--- config.mk ---
export PLATFORM = asap7
export DESIGN_NAME = piso_serializer
export DESIGN_NICKNAME = d
export VERILOG_FILES = /design/src/rtl/piso_serializer.sv
export SDC_FILE = /design/constraint.sdc
export NUM_CORES = 1
export LEC_CHECK = 0
export ABC_CLOCK_PERIOD_IN_PS = 250
export BUFFER_PORTS_ARGS = -buffer_cell BUFx3_ASAP7_75t_R
export CORE_MARGIN = 1
export CORE_UTILIZATION = 53
export CORNER = TC
export CTS_CLUSTER_SIZE = 12
export DETAILED_ROUTE_END_ITERATION = 7
export PLACE_DENSITY = 0.78
export SYNTH_ARGS = -nofsm -noshare
export SYNTH_HDL_FRONTEND = slang
export SYNTH_SLANG_ARGS = --single-unit
--- constraint.sdc ---
# times in ps, capacitances in fF
create_clock -name clk -period 250 [get_ports clk]
set_clock_uncertainty 15 [all_clocks]
set_input_delay 25 -clock clk [delete_from_list [all_inputs] [get_ports clk]]
set_output_delay 25 -clock clk [all_outputs]
set_load 1 [all_outputs]
--- src/rtl/piso_serializer.sv ---
// Parallel-in / serial-out shifter with a valid/ready load port and a
// stallable one-bit output stream. It can append an even-parity bit after
// the data bits. A word accepted on the last-bit edge of the current frame
// follows that frame with no idle cycle between them.
module piso_serializer #(
  parameter int WIDTH     = 8,
  parameter int MSB_FIRST = 1,
  parameter int PARITY    = 0
) (
  input  logic             clk,
  input  logic             rst_n,
  input  logic             load_valid,
  output logic             load_ready,
  input  logic [WIDTH-1:0] load_data,
  input  logic             stall,
  output logic             ser_out,
  output logic             ser_we,
  output logic             ser_last,
  output logic             busy
);

  // Number of bits in one frame, including the optional parity bit.
  localparam int FRAME_BITS = WIDTH + PARITY;
  // The counter has room for N-1 and never counts below zero.
  localparam int CNT_W = $clog2(WIDTH + 2);

  localparam logic [CNT_W-1:0] CNT_LOAD = CNT_W'(FRAME_BITS - 1);
  localparam logic [CNT_W-1:0] CNT_ONE  = CNT_W'(1);
  localparam logic [CNT_W-1:0] CNT_PAR  = CNT_W'(PARITY);

  localparam logic [0:0] ST_IDLE  = 1'b0;
  localparam logic [0:0] ST_SHIFT = 1'b1;

  logic [0:0]       state;
  logic [WIDTH-1:0] shift_reg;
  logic             par_bit;
  logic [CNT_W-1:0] count;
  logic             ser_bit;

  logic in_shift;
  logic at_last;
  logic step;
  logic accept;
  logic advance;

  // Even parity over the whole word; sent as the final bit when enabled.
  function automatic logic even_parity(input logic [WIDTH-1:0] w);
    return ^w;
  endfunction

  // Bit that leaves the word first, as the serial order selects.
  function automatic logic first_bit(input logic [WIDTH-1:0] w);
    if (MSB_FIRST != 0) return w[WIDTH-1];
    else                return w[0];
  endfunction

  // Bit that becomes visible after one shift of the current register.
  function automatic logic next_bit(input logic [WIDTH-1:0] w);
    if (MSB_FIRST != 0) return w[WIDTH-2];
    else                return w[1];
  endfunction

  // Move the register one place toward its output end.
  function automatic logic [WIDTH-1:0] shift_word(input logic [WIDTH-1:0] w);
    if (MSB_FIRST != 0) return {w[WIDTH-2:0], 1'b0};
    else                return {1'b0, w[WIDTH-1:1]};
  endfunction

  assign in_shift = (state == ST_SHIFT);
  assign at_last  = (count == '0);
  // The sink consumes a bit on every unstalled edge while shifting.
  assign step     = in_shift && !stall;
  // A bit is consumed and more bits of the frame remain.
  assign advance  = step && !at_last;

  // The next word can enter while idle, or on the edge that consumes the
  // final bit of the frame, which keeps streams back-to-back.
  assign load_ready = !in_shift || (at_last && !stall);
  assign accept     = load_valid && load_ready;

  assign ser_we   = step;
  assign ser_last = in_shift && at_last;
  assign busy     = in_shift;
  assign ser_out  = ser_bit;

  // Frame state: enter SHIFT on accept, return to IDLE after the last bit.
  always_ff @(posedge clk or negedge rst_n) begin
    if (!rst_n) begin
      state <= ST_IDLE;
    end else if (accept) begin
      state <= ST_SHIFT;
    end else if (step && at_last) begin
      state <= ST_IDLE;
    end
  end

  // Bits still to be emitted after the current one; held under stall.
  always_ff @(posedge clk or negedge rst_n) begin
    if (!rst_n) begin
      count <= '0;
    end else if (accept) begin
      count <= CNT_LOAD;
    end else if (advance) begin
      count <= count - CNT_ONE;
    end
  end

  // Shift register and captured parity; load_data only matters on accept.
  always_ff @(posedge clk or negedge rst_n) begin
    if (!rst_n) begin
      shift_reg <= '0;
      par_bit   <= 1'b0;
    end else if (accept) begin
      shift_reg <= load_data;
      par_bit   <= even_parity(load_data);
    end else if (advance) begin
      shift_reg <= shift_word(shift_reg);
    end
  end

  // Registered serial bit: the first bit appears one cycle after accept.
  // The parity bit follows once only it is left to send. The bit holds
  // while stalled or idle.
  always_ff @(posedge clk or negedge rst_n) begin
    if (!rst_n) begin
      ser_bit <= 1'b0;
    end else if (accept) begin
      ser_bit <= first_bit(load_data);
    end else if (advance) begin
      ser_bit <= (count > CNT_PAR) ? next_bit(shift_reg) : par_bit;
    end
  end

endmodule
After elaboration in Yosys (flattened, before gate mapping)
Cells that the tools add are included.
- logic and storage cells: 30
- flip-flop bits (word level): 14
- output and inout bits: 5
- bits of input ports: 12
- add/sub/neg operators: 1
- mux-type cells: 9
- reduce and logical (&&, ||, !) cells: 14
- $lt $le $gt $ge: 1
- operator list (operator ; count):
    $mux W7 ; 2
    $mux W4 ; 2
    $reduce_xor A8 Y1 ; 1
    $logic_and A1 B1 Y1 ; 6
    $mux W1 ; 5
    $gt A4 B1 Y1 const B ; 1
    $logic_not A4 Y1 ; 1
    $reduce_bool A2 Y1 ; 2
    $sub A4 B1 Y4 const B ; 1
    $logic_not A1 Y1 ; 3
    $logic_or A1 B1 Y1 ; 1

Longest topological paths before layout
Gate-level depths: netlist (run 1).
- word-level depth: 5
- mapped depth: 5
- gate-level depth less buffers: 4

Worst setup path before layout (run 1)
Ideal clock, no wire load.
- kind: reg-to-reg
- from: register count[2]
- to: register count[2]
- library setup time: 22.6 ps
- buffers on the path: 1
- arrival time: 198.3 ps
- slack: 14.1 ps
- period minus slack after synthesis: 235.9 ps
- stages on the path, launching flop included: 6
- data required time: 212.4 ps
- path through: DFFASRHQNx1 > AND4x2 > BUFx6f > OR4x2 > XNOR2x1 > NAND2x1
- word-level cells in the longest chain between the ends: 5
- elaborated cells on any way between the ends: 10
- classes of those cells: add/sub: 1; mux: 2; reduce/logical: 7
- RTL lines (what ; RTL line ; source):
    start: declaration ; 37 ; logic [CNT_W-1:0] count;
    start signal: assignment ; 104 ; count <= count - CNT_ONE;
    branches (longest 5 deep; another with $sub A4 B1 Y4) ; - ;
Several ways; the timed one is not identified. The select of a mux whose other input is x is not followed.
A chain may end at the register's enable or synchronous reset.

Worst setup path in the final report (run 1)
- from: register count[3]
- to: output port load_ready
- word-level cells in the longest chain between the ends: 3
- RTL lines (what ; RTL line ; source):
    $logic_not A4 Y1 ; 70 ; assign at_last = (count == '0);
    $logic_and A1 B1 Y1 ; 78 ; assign load_ready = !in_shift || (at_last && !stall);
    $logic_or A1 B1 Y1 ; 78 ;
    end: declaration ; 13 ; output logic load_ready,
Every way passes these cells.

==> results of run 1 <==
[tightest hold or removal path: stages]
cell and delay (ps):
BUFx2 13, BUFx2 16, BUFx3 14, BUFx2 35
[repair_timing]
action | in CTS | in global routing
pin swaps | 1 | 1
hold buffers | 12 | 0
resized for setup | 4 | 4
endpoints found under the hold margin | 23 | 0
setup endpoints to repair | 3 | 5
setup buffers | 5 | 2
[cell families after synthesis]
family,Yosys count
AO/OA/AOI/OAI,27
XOR/XNOR,1
buffers and inverters,14
flip-flops,13
other,1
AND/OR/NAND/NOR,19
[routing by layer]
| layer | global-route usage | vias to the layer above | routed length [µm] |
|---|---|---|---|
| M5 | 0.0359 | 0 | 11 |
| M6 | 0 | 0 | 0 |
| M2 | 0.137 | 472 | 77 |
| M7 | 0 | - | 0 |
| M1 | - | 338 | - |
| M3 | 0.150 | 76 | 122 |
| M4 | 0.0240 | 14 | 24 |
[final timing paths]
kind / start / endpoint / slack [ps]
min in group clk: load_valid / busy / 12
setup / recovery: count[3] / load_ready / -5
setup reg to reg: count[0] / ser_out / -0.7
hold reg to reg: shift_reg[5] / shift_reg[6] / 59
hold / removal: rst_n / count[3] / 11
max in group asynchronous: rst_n / count[0] / 190
[metrics by stage]
step	setup WS (ps)	hold slack [ps]	utilization	cell area, µm²	power (W)
detailed placement	3.38	10.5	0.706	13.5	0.000253
global route	-8.12	13.4	0.820	15.7	0.000329
finish	-5.03	11.3	0.820	15.7	0.000321
floorplan	14.1	-11.2	-	11.3	0.000227
CTS	-0.0829	11.3	0.799	15.3	0.000307
global placement	8.31	10.4	0.706	13.5	0.000251
[synthesized netlist by cell type, drive strengths merged, types with 2 or more instances]
library cell	count
AND3	8
DFFASRHQN	13
AND2	2
NOR2	2
INV	9
AO21	10
NAND2	3
AOI21	7
OA21	7
BUF	5
[final cells by class]
type                            count  share of cell area
Clock buffer                        4              0.0186
Inverter                            9              0.0251
Multi-Input combinational cell     47               0.323
Sequential cell                    13               0.314
Tap cell                           32              0.0595
Tie cell                           13              0.0362
Timing Repair Buffer               39               0.223
[power breakdown]
group	internal (W)	switching (W)
Clock	0.0000162	0.0000204
Combinational	0.0000986	0.0000729
Sequential	0.0000959	0.0000173
==> results.toml, run 1 <==
[layout]
largest_reg_flops = 7
layout-drive-gt1-share = 0.528
layout.nets = 138
final.fill_count = 85
mostFrequentLayoutCell = "BUFx3"
antenna_cells = 0
multi_input_area_um2 = 5.07
final_cell_mix = "BUFx3 (22), BUFx2 (16), DFFASRHQNx1 (13), TIEHIx1 (13), INVx1 (9)"
fin_cells = 157
synthToLayoutAreaGrowth_pct = 45.8
regArea_um2 = 4.93

[drt]
wirelength_um = 235
antenna_left = 0
vias = 900
viasPerCell = 5.73
drt-pass1-iter-count = 2
drtIter0Drc = 13
drc_errors = 0
wl_per_cell_um = 1.50

[synthesis]
synthFlopType = "DFFASRHQNx1"
synth-async-reset-ratio = 1.00
synth-simple-area-share = 0.165
yosysWarnings = 1
synth_comb_area_leader = "compound AO/OA/AOI/OAI gates"
yosys.area.top_type = "DFFASRHQNx1"
yosysUniqueCellTypes = 23
synth-adder-area-share = 0
syn_inst = 75
synth-seq-cells = 13
yosys.area_share.xor_xnor = 0.0163
synth_compound_area_frac = 0.271
post_synth_main_area_contributors = "DFFASRHQNx1 (46%), AOI21x1 (7.6%), OA21x2 (6.6%), AND3x1 (6.5%), AO21x2 (5.7%)"
syn_avg_cell_area_um2 = 0.143
yosys.area.top_type_share = 0.458
synth-seq-area-share = 0.458
synth_area_um2 = 10.8

[placed_design]
io_buffers = 16
dpl.cell_count = 134
gp_congestion = 0.497
dp_hpwl_um = 147

[run]
drv_cap = 0

[outcome]
violations = "setup timing"
outcome = "finished with violations"

[global_routing]
grt_max_degree = 14
first_global_vias = 876
grt_first_pass_wirelength_um = 374
grt.total_usage = 0.0711
overflow = 0

[sta]
hold_viol_final = 0
maxSlewViolCount = 0
fin_setup_tns_ps = -5.91
setup_viol = 3
worstMarginPinSlew_ps = 57.1
rsz0062_at_grt = "yes"
slew_headroom = 0.822
max_freq_mhz = 3920
fin_crit_ps = 255
timing.final.crit_share = 1.02
setup_ws_ps = -5.03

[worst_setup_path]
r2r_cells = 6
cp_top_family = "flip-flops"
worstPathArrival_ps = 215
path_depth = 4
critPathBufInv = 2
path_cells = "AND4x2 -> AO21x2 -> BUFx6f -> BUFx6f"
cp_slowest_cell = "DFFASRHQNx1"
end_kind = "primary output"
crit_required_ps = 210
start_kind = "flop"
path_class = "reg -> out"
crit_top_cell = "BUFx6f"
slowest_delay_ps = 64
cp_max_fo = 7

[cts]
clockBufferDepth = 2
clock_latency_ps = 42
numClockSinks = 13
cts_buffers = 3
cts_root_buf = "BUFx2"
cts_tree = "done"
cts-htree-levels = 1
clkTransAtPathRegs_ps = 25

[floorplanning]
die_width_um = 6.51
core_um2 = 19.1
die_area_um2 = 42.3
die_y_um = 6.51
io_pins = 17
fp-row-count = 16
start_util = 0.562

[hold_path]
hp-class = "in -> async"

[power]
powerDensity_mw_per_mm2 = 20500
vdd_drop_max_mv = 6.27
leakagePower_nw = 12.8
Note: power is estimated with default switching activity, not from simulation.
==> inputs of run 2 (changes only) <==
--- a/config.mk
+++ b/config.mk
@@ -7,12 +7,13 @@
 export LEC_CHECK = 0
 export ABC_CLOCK_PERIOD_IN_PS = 250
 export BUFFER_PORTS_ARGS = -buffer_cell BUFx3_ASAP7_75t_R
-export CORE_MARGIN = 1
+export CORE_MARGIN = 1.5
 export CORE_UTILIZATION = 53
 export CORNER = TC
 export CTS_CLUSTER_SIZE = 12
 export DETAILED_ROUTE_END_ITERATION = 7
 export PLACE_DENSITY = 0.78
+export SLEW_MARGIN = 20
 export SYNTH_ARGS = -nofsm -noshare
 export SYNTH_HDL_FRONTEND = slang
 export SYNTH_SLANG_ARGS = --single-unit
==> run 2 against run 1 <==
Effect of this change: the flow still finishes with violations (setup timing); sequential share of layout area shrank 0.23 points; clock-buffer cell count is the same; critical path depth grew 2; register-to-register slack is essentially flat; worst setup slack gained 4.4 ps; worst hold slack lost 0.41 ps; largest power group unchanged; highest routed layer unchanged.
==> results.toml, run 2 (synthesis results as in run 1) <==
[worst_setup_path]
r2r_cells = 6
end_kind = "flop"
start_kind = "flop"
crit_required_ps = 260
path_class = "reg -> reg"
worstPathArrival_ps = 261
cp_max_fo = 6

[layout]
finalInstanceArea_um2 = 15.8
layout-drive-gt1-share = 0.532
final_cell_mix = "BUFx3 (22), BUFx2 (16), DFFASRHQNx1 (13), TIEHIx1 (13), INVx1 (9)"
antenna_cells = 0
layout.nets = 139
fin_cells = 158
mostFrequentLayoutCell = "BUFx3"
synthToLayoutAreaGrowth_pct = 46.9
largest_reg_flops = 7

[cts]
cts_root_buf = "BUFx2"
clockBufferDepth = 2
cts_tree = "done"
cts-htree-levels = 1
clkTransAtPathRegs_ps = 26
numClockSinks = 13
cts_buffers = 3
clock_latency_ps = 42

[sta]
timing.final.crit_share = 1.00
fin_crit_ps = 251
rsz0062_at_grt = "yes"
maxSlewViolCount = 0
worstMarginPinSlew_ps = 56.8
setup_ws_ps = -0.663
slew_headroom = 0.823
hold_viol_final = 0
max_freq_mhz = 3990
setup_viol = 3

[power]
power.total_w = 0.000324
p_sw_w = 0.000110
vdd_drop_max_mv = 8.03
power.share.clock = 0.114
seqPwrFrac = 0.349
switching_share = 0.339
powerDensity_mw_per_mm2 = 20500
leakagePower_nw = 13.0
combinationalPowerShare = 0.536
p_int_w = 0.000214

[run]
drv_cap = 0

[drt]
drt-pass1-iter-count = 2
drc_errors = 0
antenna_left = 0
wirelength_um = 244
viasPerCell = 5.56
wl_per_cell_um = 1.54
vias = 878
drtIter0Drc = 40

[placed_design]
dp_hpwl_um = 156
dpl.cell_count = 134
io_buffers = 16
place_area_um2 = 13.6
gp_congestion = 0.506

[floorplanning]
core_um2 = 19.4
fp-row-count = 16
start_util = 0.556
io_pins = 17
die_y_um = 7.51
die_area_um2 = 56.3
die_width_um = 7.51

[global_routing]
grt.total_usage = 0.0524
grt_max_degree = 14
overflow = 0
first_global_vias = 847
grt_first_pass_wirelength_um = 387

[outcome]
outcome = "finished with violations"
violations = "setup timing"

[hold_path]
hp-class = "in -> async"
## run 2: layer usage
layer	wire length, µm	part of all wire	track usage	vias to the layer above
M4	27	0.11	0.0217	9
M2	83	0.34	0.109	472
M3	125	0.51	0.106	57
M6	0	0	0	0
M5	7	0.029	0.0184	0
M1	-	-	-	340
M7	0	0	0	-
## run 2: final timing paths
check	endpoint	startpoint	slack, ps
max	shift_reg[3]	count[3]	-0.7
min	shift_reg[6]	rst_n	11
max reg2reg	shift_reg[3]	count[3]	-0.7
min reg2reg	shift_reg[6]	shift_reg[5]	57
max in group asynchronous	count[0]	rst_n	188
min in group clk	busy	load_valid	13
## run 2: metrics by stage
step	setup slack [ps]	hold slack [ps]	setup TNS, ps	utilization
3_5_place_dp	2.92	10.6	0	0.700
4_1_cts	0.191	10.7	0	0.783
3_3_place_gp	7.90	10.2	0	0.700
6_report	-0.663	10.9	-1.48	0.816
5_1_grt	-3.97	12.6	-8.23	0.816
2_1_floorplan	14.1	-11.2	0	-
## run 2: cell type report
cell class                 instances  area [µm²]
inverter                           9       0.394
tap                               32       0.933
clock buffer                       4       0.292
multi-input combinational         47        5.07
fill                              78        3.56
tie                               13       0.569
sequential                        13        4.93
timing repair buffer              40        3.62
## run 2: critical path, stage by stage, from the launching register on
cell and delay, ps:
DFFASRHQNx1 65, AND4x2 41, AO21x2 27, BUFx3 22
BUFx4f 20, AND3x1 25, AO21x1 16
## run 2: power by group through the flow
stage,Clock [W],Sequential [W],Combinational [W]
2_1_floorplan,0,0.000116,0.000111
3_3_place_gp,0,0.000116,0.000138
3_5_place_dp,0,0.000117,0.000138
4_1_cts,0.0000368,0.000113,0.000160
5_1_grt,0.0000389,0.000115,0.000182
6_report,0.0000370,0.000113,0.000174
## run 2: repair_timing
item,4_1_cts,5_1_grt
setup endpoints to repair,3,4
pin swaps,2,3
setup buffers,5,3
gates resized for setup,0,7
hold endpoints to repair,23,0
hold buffers,12,0
==> inputs of run 3 (changes only) <==
--- a/config.mk
+++ b/config.mk
@@ -5,14 +5,15 @@
 export SDC_FILE = /design/constraint.sdc
 export NUM_CORES = 1
 export LEC_CHECK = 0
+export ABC_AREA = 1
 export ABC_CLOCK_PERIOD_IN_PS = 250
 export BUFFER_PORTS_ARGS = -buffer_cell BUFx3_ASAP7_75t_R
 export CORE_MARGIN = 1.5
-export CORE_UTILIZATION = 53
+export CORE_UTILIZATION = 55
 export CORNER = TC
 export CTS_CLUSTER_SIZE = 12
 export DETAILED_ROUTE_END_ITERATION = 7
-export PLACE_DENSITY = 0.78
+export PLACE_DENSITY = 0.79
 export SLEW_MARGIN = 20
 export SYNTH_ARGS = -nofsm -noshare
 export SYNTH_HDL_FRONTEND = slang
==> run 3 against run 2 <==
Effect of this change: the run still ends with setup timing unresolved; sequential power decreased by 11%; sequential cell count stayed put; power rose by 14%; die area rose by 12%; sequential share of layout area is 4.5 points lower; cell count increased by 14%; non-clock buffer count shrank 6; clock-buffer cell count is the same; maximum frequency is 1.1% lower; clock power decreased by 1%; via count increased by 3.2%; critical path depth shrank 1; largest cell class unchanged; largest power group unchanged; highest routed layer unchanged.
==> results.toml, run 3 <==
[synthesis]
synth-simple-area-share = 0.468
synth_comb_area_leader = "simple AND/OR/NAND/NOR gates"
synthFlopType = "DFFASRHQNx1"
yosysMostFrequentCell = "INVx1"
yosys.area.top_type = "DFFASRHQNx1"
yosys.area_share.xor_xnor = 0
synth-seq-area-share = 0.367
syn_inst = 98
ys_top_cells_by_count = "INVx1 (18), NAND2x1 (15), DFFASRHQNx1 (13)"
synth-adder-area-share = 0
post_synth_main_area_contributors = "DFFASRHQNx1 (37%), NAND2x2 (11%), NAND2x1 (9.8%), NAND3x1 (9.6%), NOR2x1 (7.2%)"
yosys.area.top_type_share = 0.367
yosysWarnings = 1
synth_area_um2 = 13.4
yosysUniqueCellTypes = 19
synth-async-reset-ratio = 1.00
synth-seq-cells = 13
syn_avg_cell_area_um2 = 0.137
synth_compound_area_frac = 0.0575

[cts]
clockBufferDepth = 2
clock_latency_ps = 42
clkTransAtPathRegs_ps = 25
cts_buffers = 3
numClockSinks = 13
cts-htree-levels = 1
cts_root_buf = "BUFx2"
cts_tree = "done"

[layout]
synthToLayoutAreaGrowth_pct = 37.4
final_cell_mix = "BUFx3 (25), INVx1 (18), NAND2x1 (13), DFFASRHQNx1 (13), TIEHIx1 (13)"
multi_input_area_um2 = 7.68
mostFrequentLayoutCell = "BUFx3"
antenna_cells = 0
layout.nets = 159
layout-drive-gt1-share = 0.459
fin_cells = 180
regArea_um2 = 4.93
final.fill_count = 106
largest_reg_flops = 7

[power]
powerDensity_mw_per_mm2 = 20000
leakagePower_nw = 14.0
vdd_drop_max_mv = 8.13

[run]
drv_cap = 0

[drt]
wl_m2_um = 77
wirelength_um = 215
drc_errors = 0
drtIter0Drc = 14
m3_wirelength_um = 106
drt-pass1-iter-count = 2
viasPerCell = 5.03
wl_per_cell_um = 1.19
wl_m4_um = 17
antenna_left = 0
vias = 906

[global_routing]
grt_max_degree = 14
first_global_vias = 906
grt_first_pass_wirelength_um = 369
overflow = 0
grt.total_usage = 0.0472

[sta]
fin_crit_ps = 253
setup_viol = 2
fin_setup_tns_ps = -5.65
hold_viol_final = 0
rsz0062_at_grt = "yes"
slew_headroom = 0.820
setup_ws_ps = -3.50
worstMarginPinSlew_ps = 57.7
maxSlewViolCount = 0
max_freq_mhz = 3940
timing.final.crit_share = 1.01

[placed_design]
dp_hpwl_um = 174
gp_congestion = 0.478
dpl.cell_count = 163
io_buffers = 16

[worst_setup_path]
end_kind = "primary output"
cp_max_fo = 4
worstPathArrival_ps = 214
path_class = "reg -> out"
start_kind = "flop"
crit_required_ps = 210

[floorplanning]
start_util = 0.595
io_pins = 17
die_width_um = 7.94
die_y_um = 7.94
fp-row-count = 17
die_area_um2 = 63.1
core_um2 = 22.6

[outcome]
outcome = "finished with violations"
violations = "setup timing"

[hold_path]
hp-class = "in -> reg"
-- run 3: layout make-up --
type,count,share of cell area
Clock buffer,4,0.0158
Inverter,20,0.0538
Multi-Input combinational cell,62,0.417
Sequential cell,13,0.267
Tap cell,34,0.0538
Tie cell,13,0.0308
Timing Repair Buffer,34,0.162
-- run 3: power breakdown --
group          internal, W  switching, W
Sequential       0.0000878     0.0000136
Combinational     0.000101      0.000130
Clock            0.0000162     0.0000203
-- run 3: critical path: stages, from the launching register on --
cell and delay (ps):
DFFASRHQNx1 71, NAND2x2 25, NOR2x2 23, NAND2x2 18
NAND2x1 14, BUFx3 20
-- run 3: worst paths after layout --
kind	start	end	slack, ps	depth (start not counted)
setup / recovery	count[1]	load_ready	-3	5
max in group asynchronous	rst_n	shift_reg[0]	188	4
hold / removal	load_data[3]	shift_reg[3]	1	5
hold reg to reg	shift_reg[0]	shift_reg[0]	50	1
min in group asynchronous	rst_n	shift_reg[4]	11	4
setup reg to reg	count[1]	shift_reg[1]	-2	7
-- run 3: cells by family after synthesis --
group | count (synthesis)
AO/OA/AOI/OAI | 7
AND/OR/NAND/NOR | 55
other | 1
buffers and inverters | 22
flip-flops | 13
-- run 3: metal layers --
metal | part of all wire | GRT usage
M2 | 0.36 | 0.101
M3 | 0.49 | 0.0889
M4 | 0.079 | 0.0171
M5 | 0.065 | 0.0236
M6 | 0 | 0
M7 | 0 | 0
-- run 3: timing repair --
action                                  CTS  global route
gates resized for setup                   1             8
setup buffers                             2             4
pin swaps                                 8            12
hold endpoints to repair                 17             0
hold buffers                              7             0
endpoints found under the setup margin    4            10
-- run 3: stage by stage --
stage / hold WS, ps / setup WS, ps / util / area [µm²] / total power [W]
after global placement: 10.9 / 2.71 / 0.729 / 16.4 / 0.000296
after detailed placement: 10.7 / -1.44 / 0.729 / 16.4 / 0.000299
final: 1.03 / -3.50 / 0.818 / 18.4 / 0.000368
after floorplan: -11.2 / -3.09 / - / 14.0 / 0.000268
after CTS: 1.03 / -11.9 / 0.774 / 17.5 / 0.000344
after global routing: 0.603 / -15.4 / 0.818 / 18.4 / 0.000384
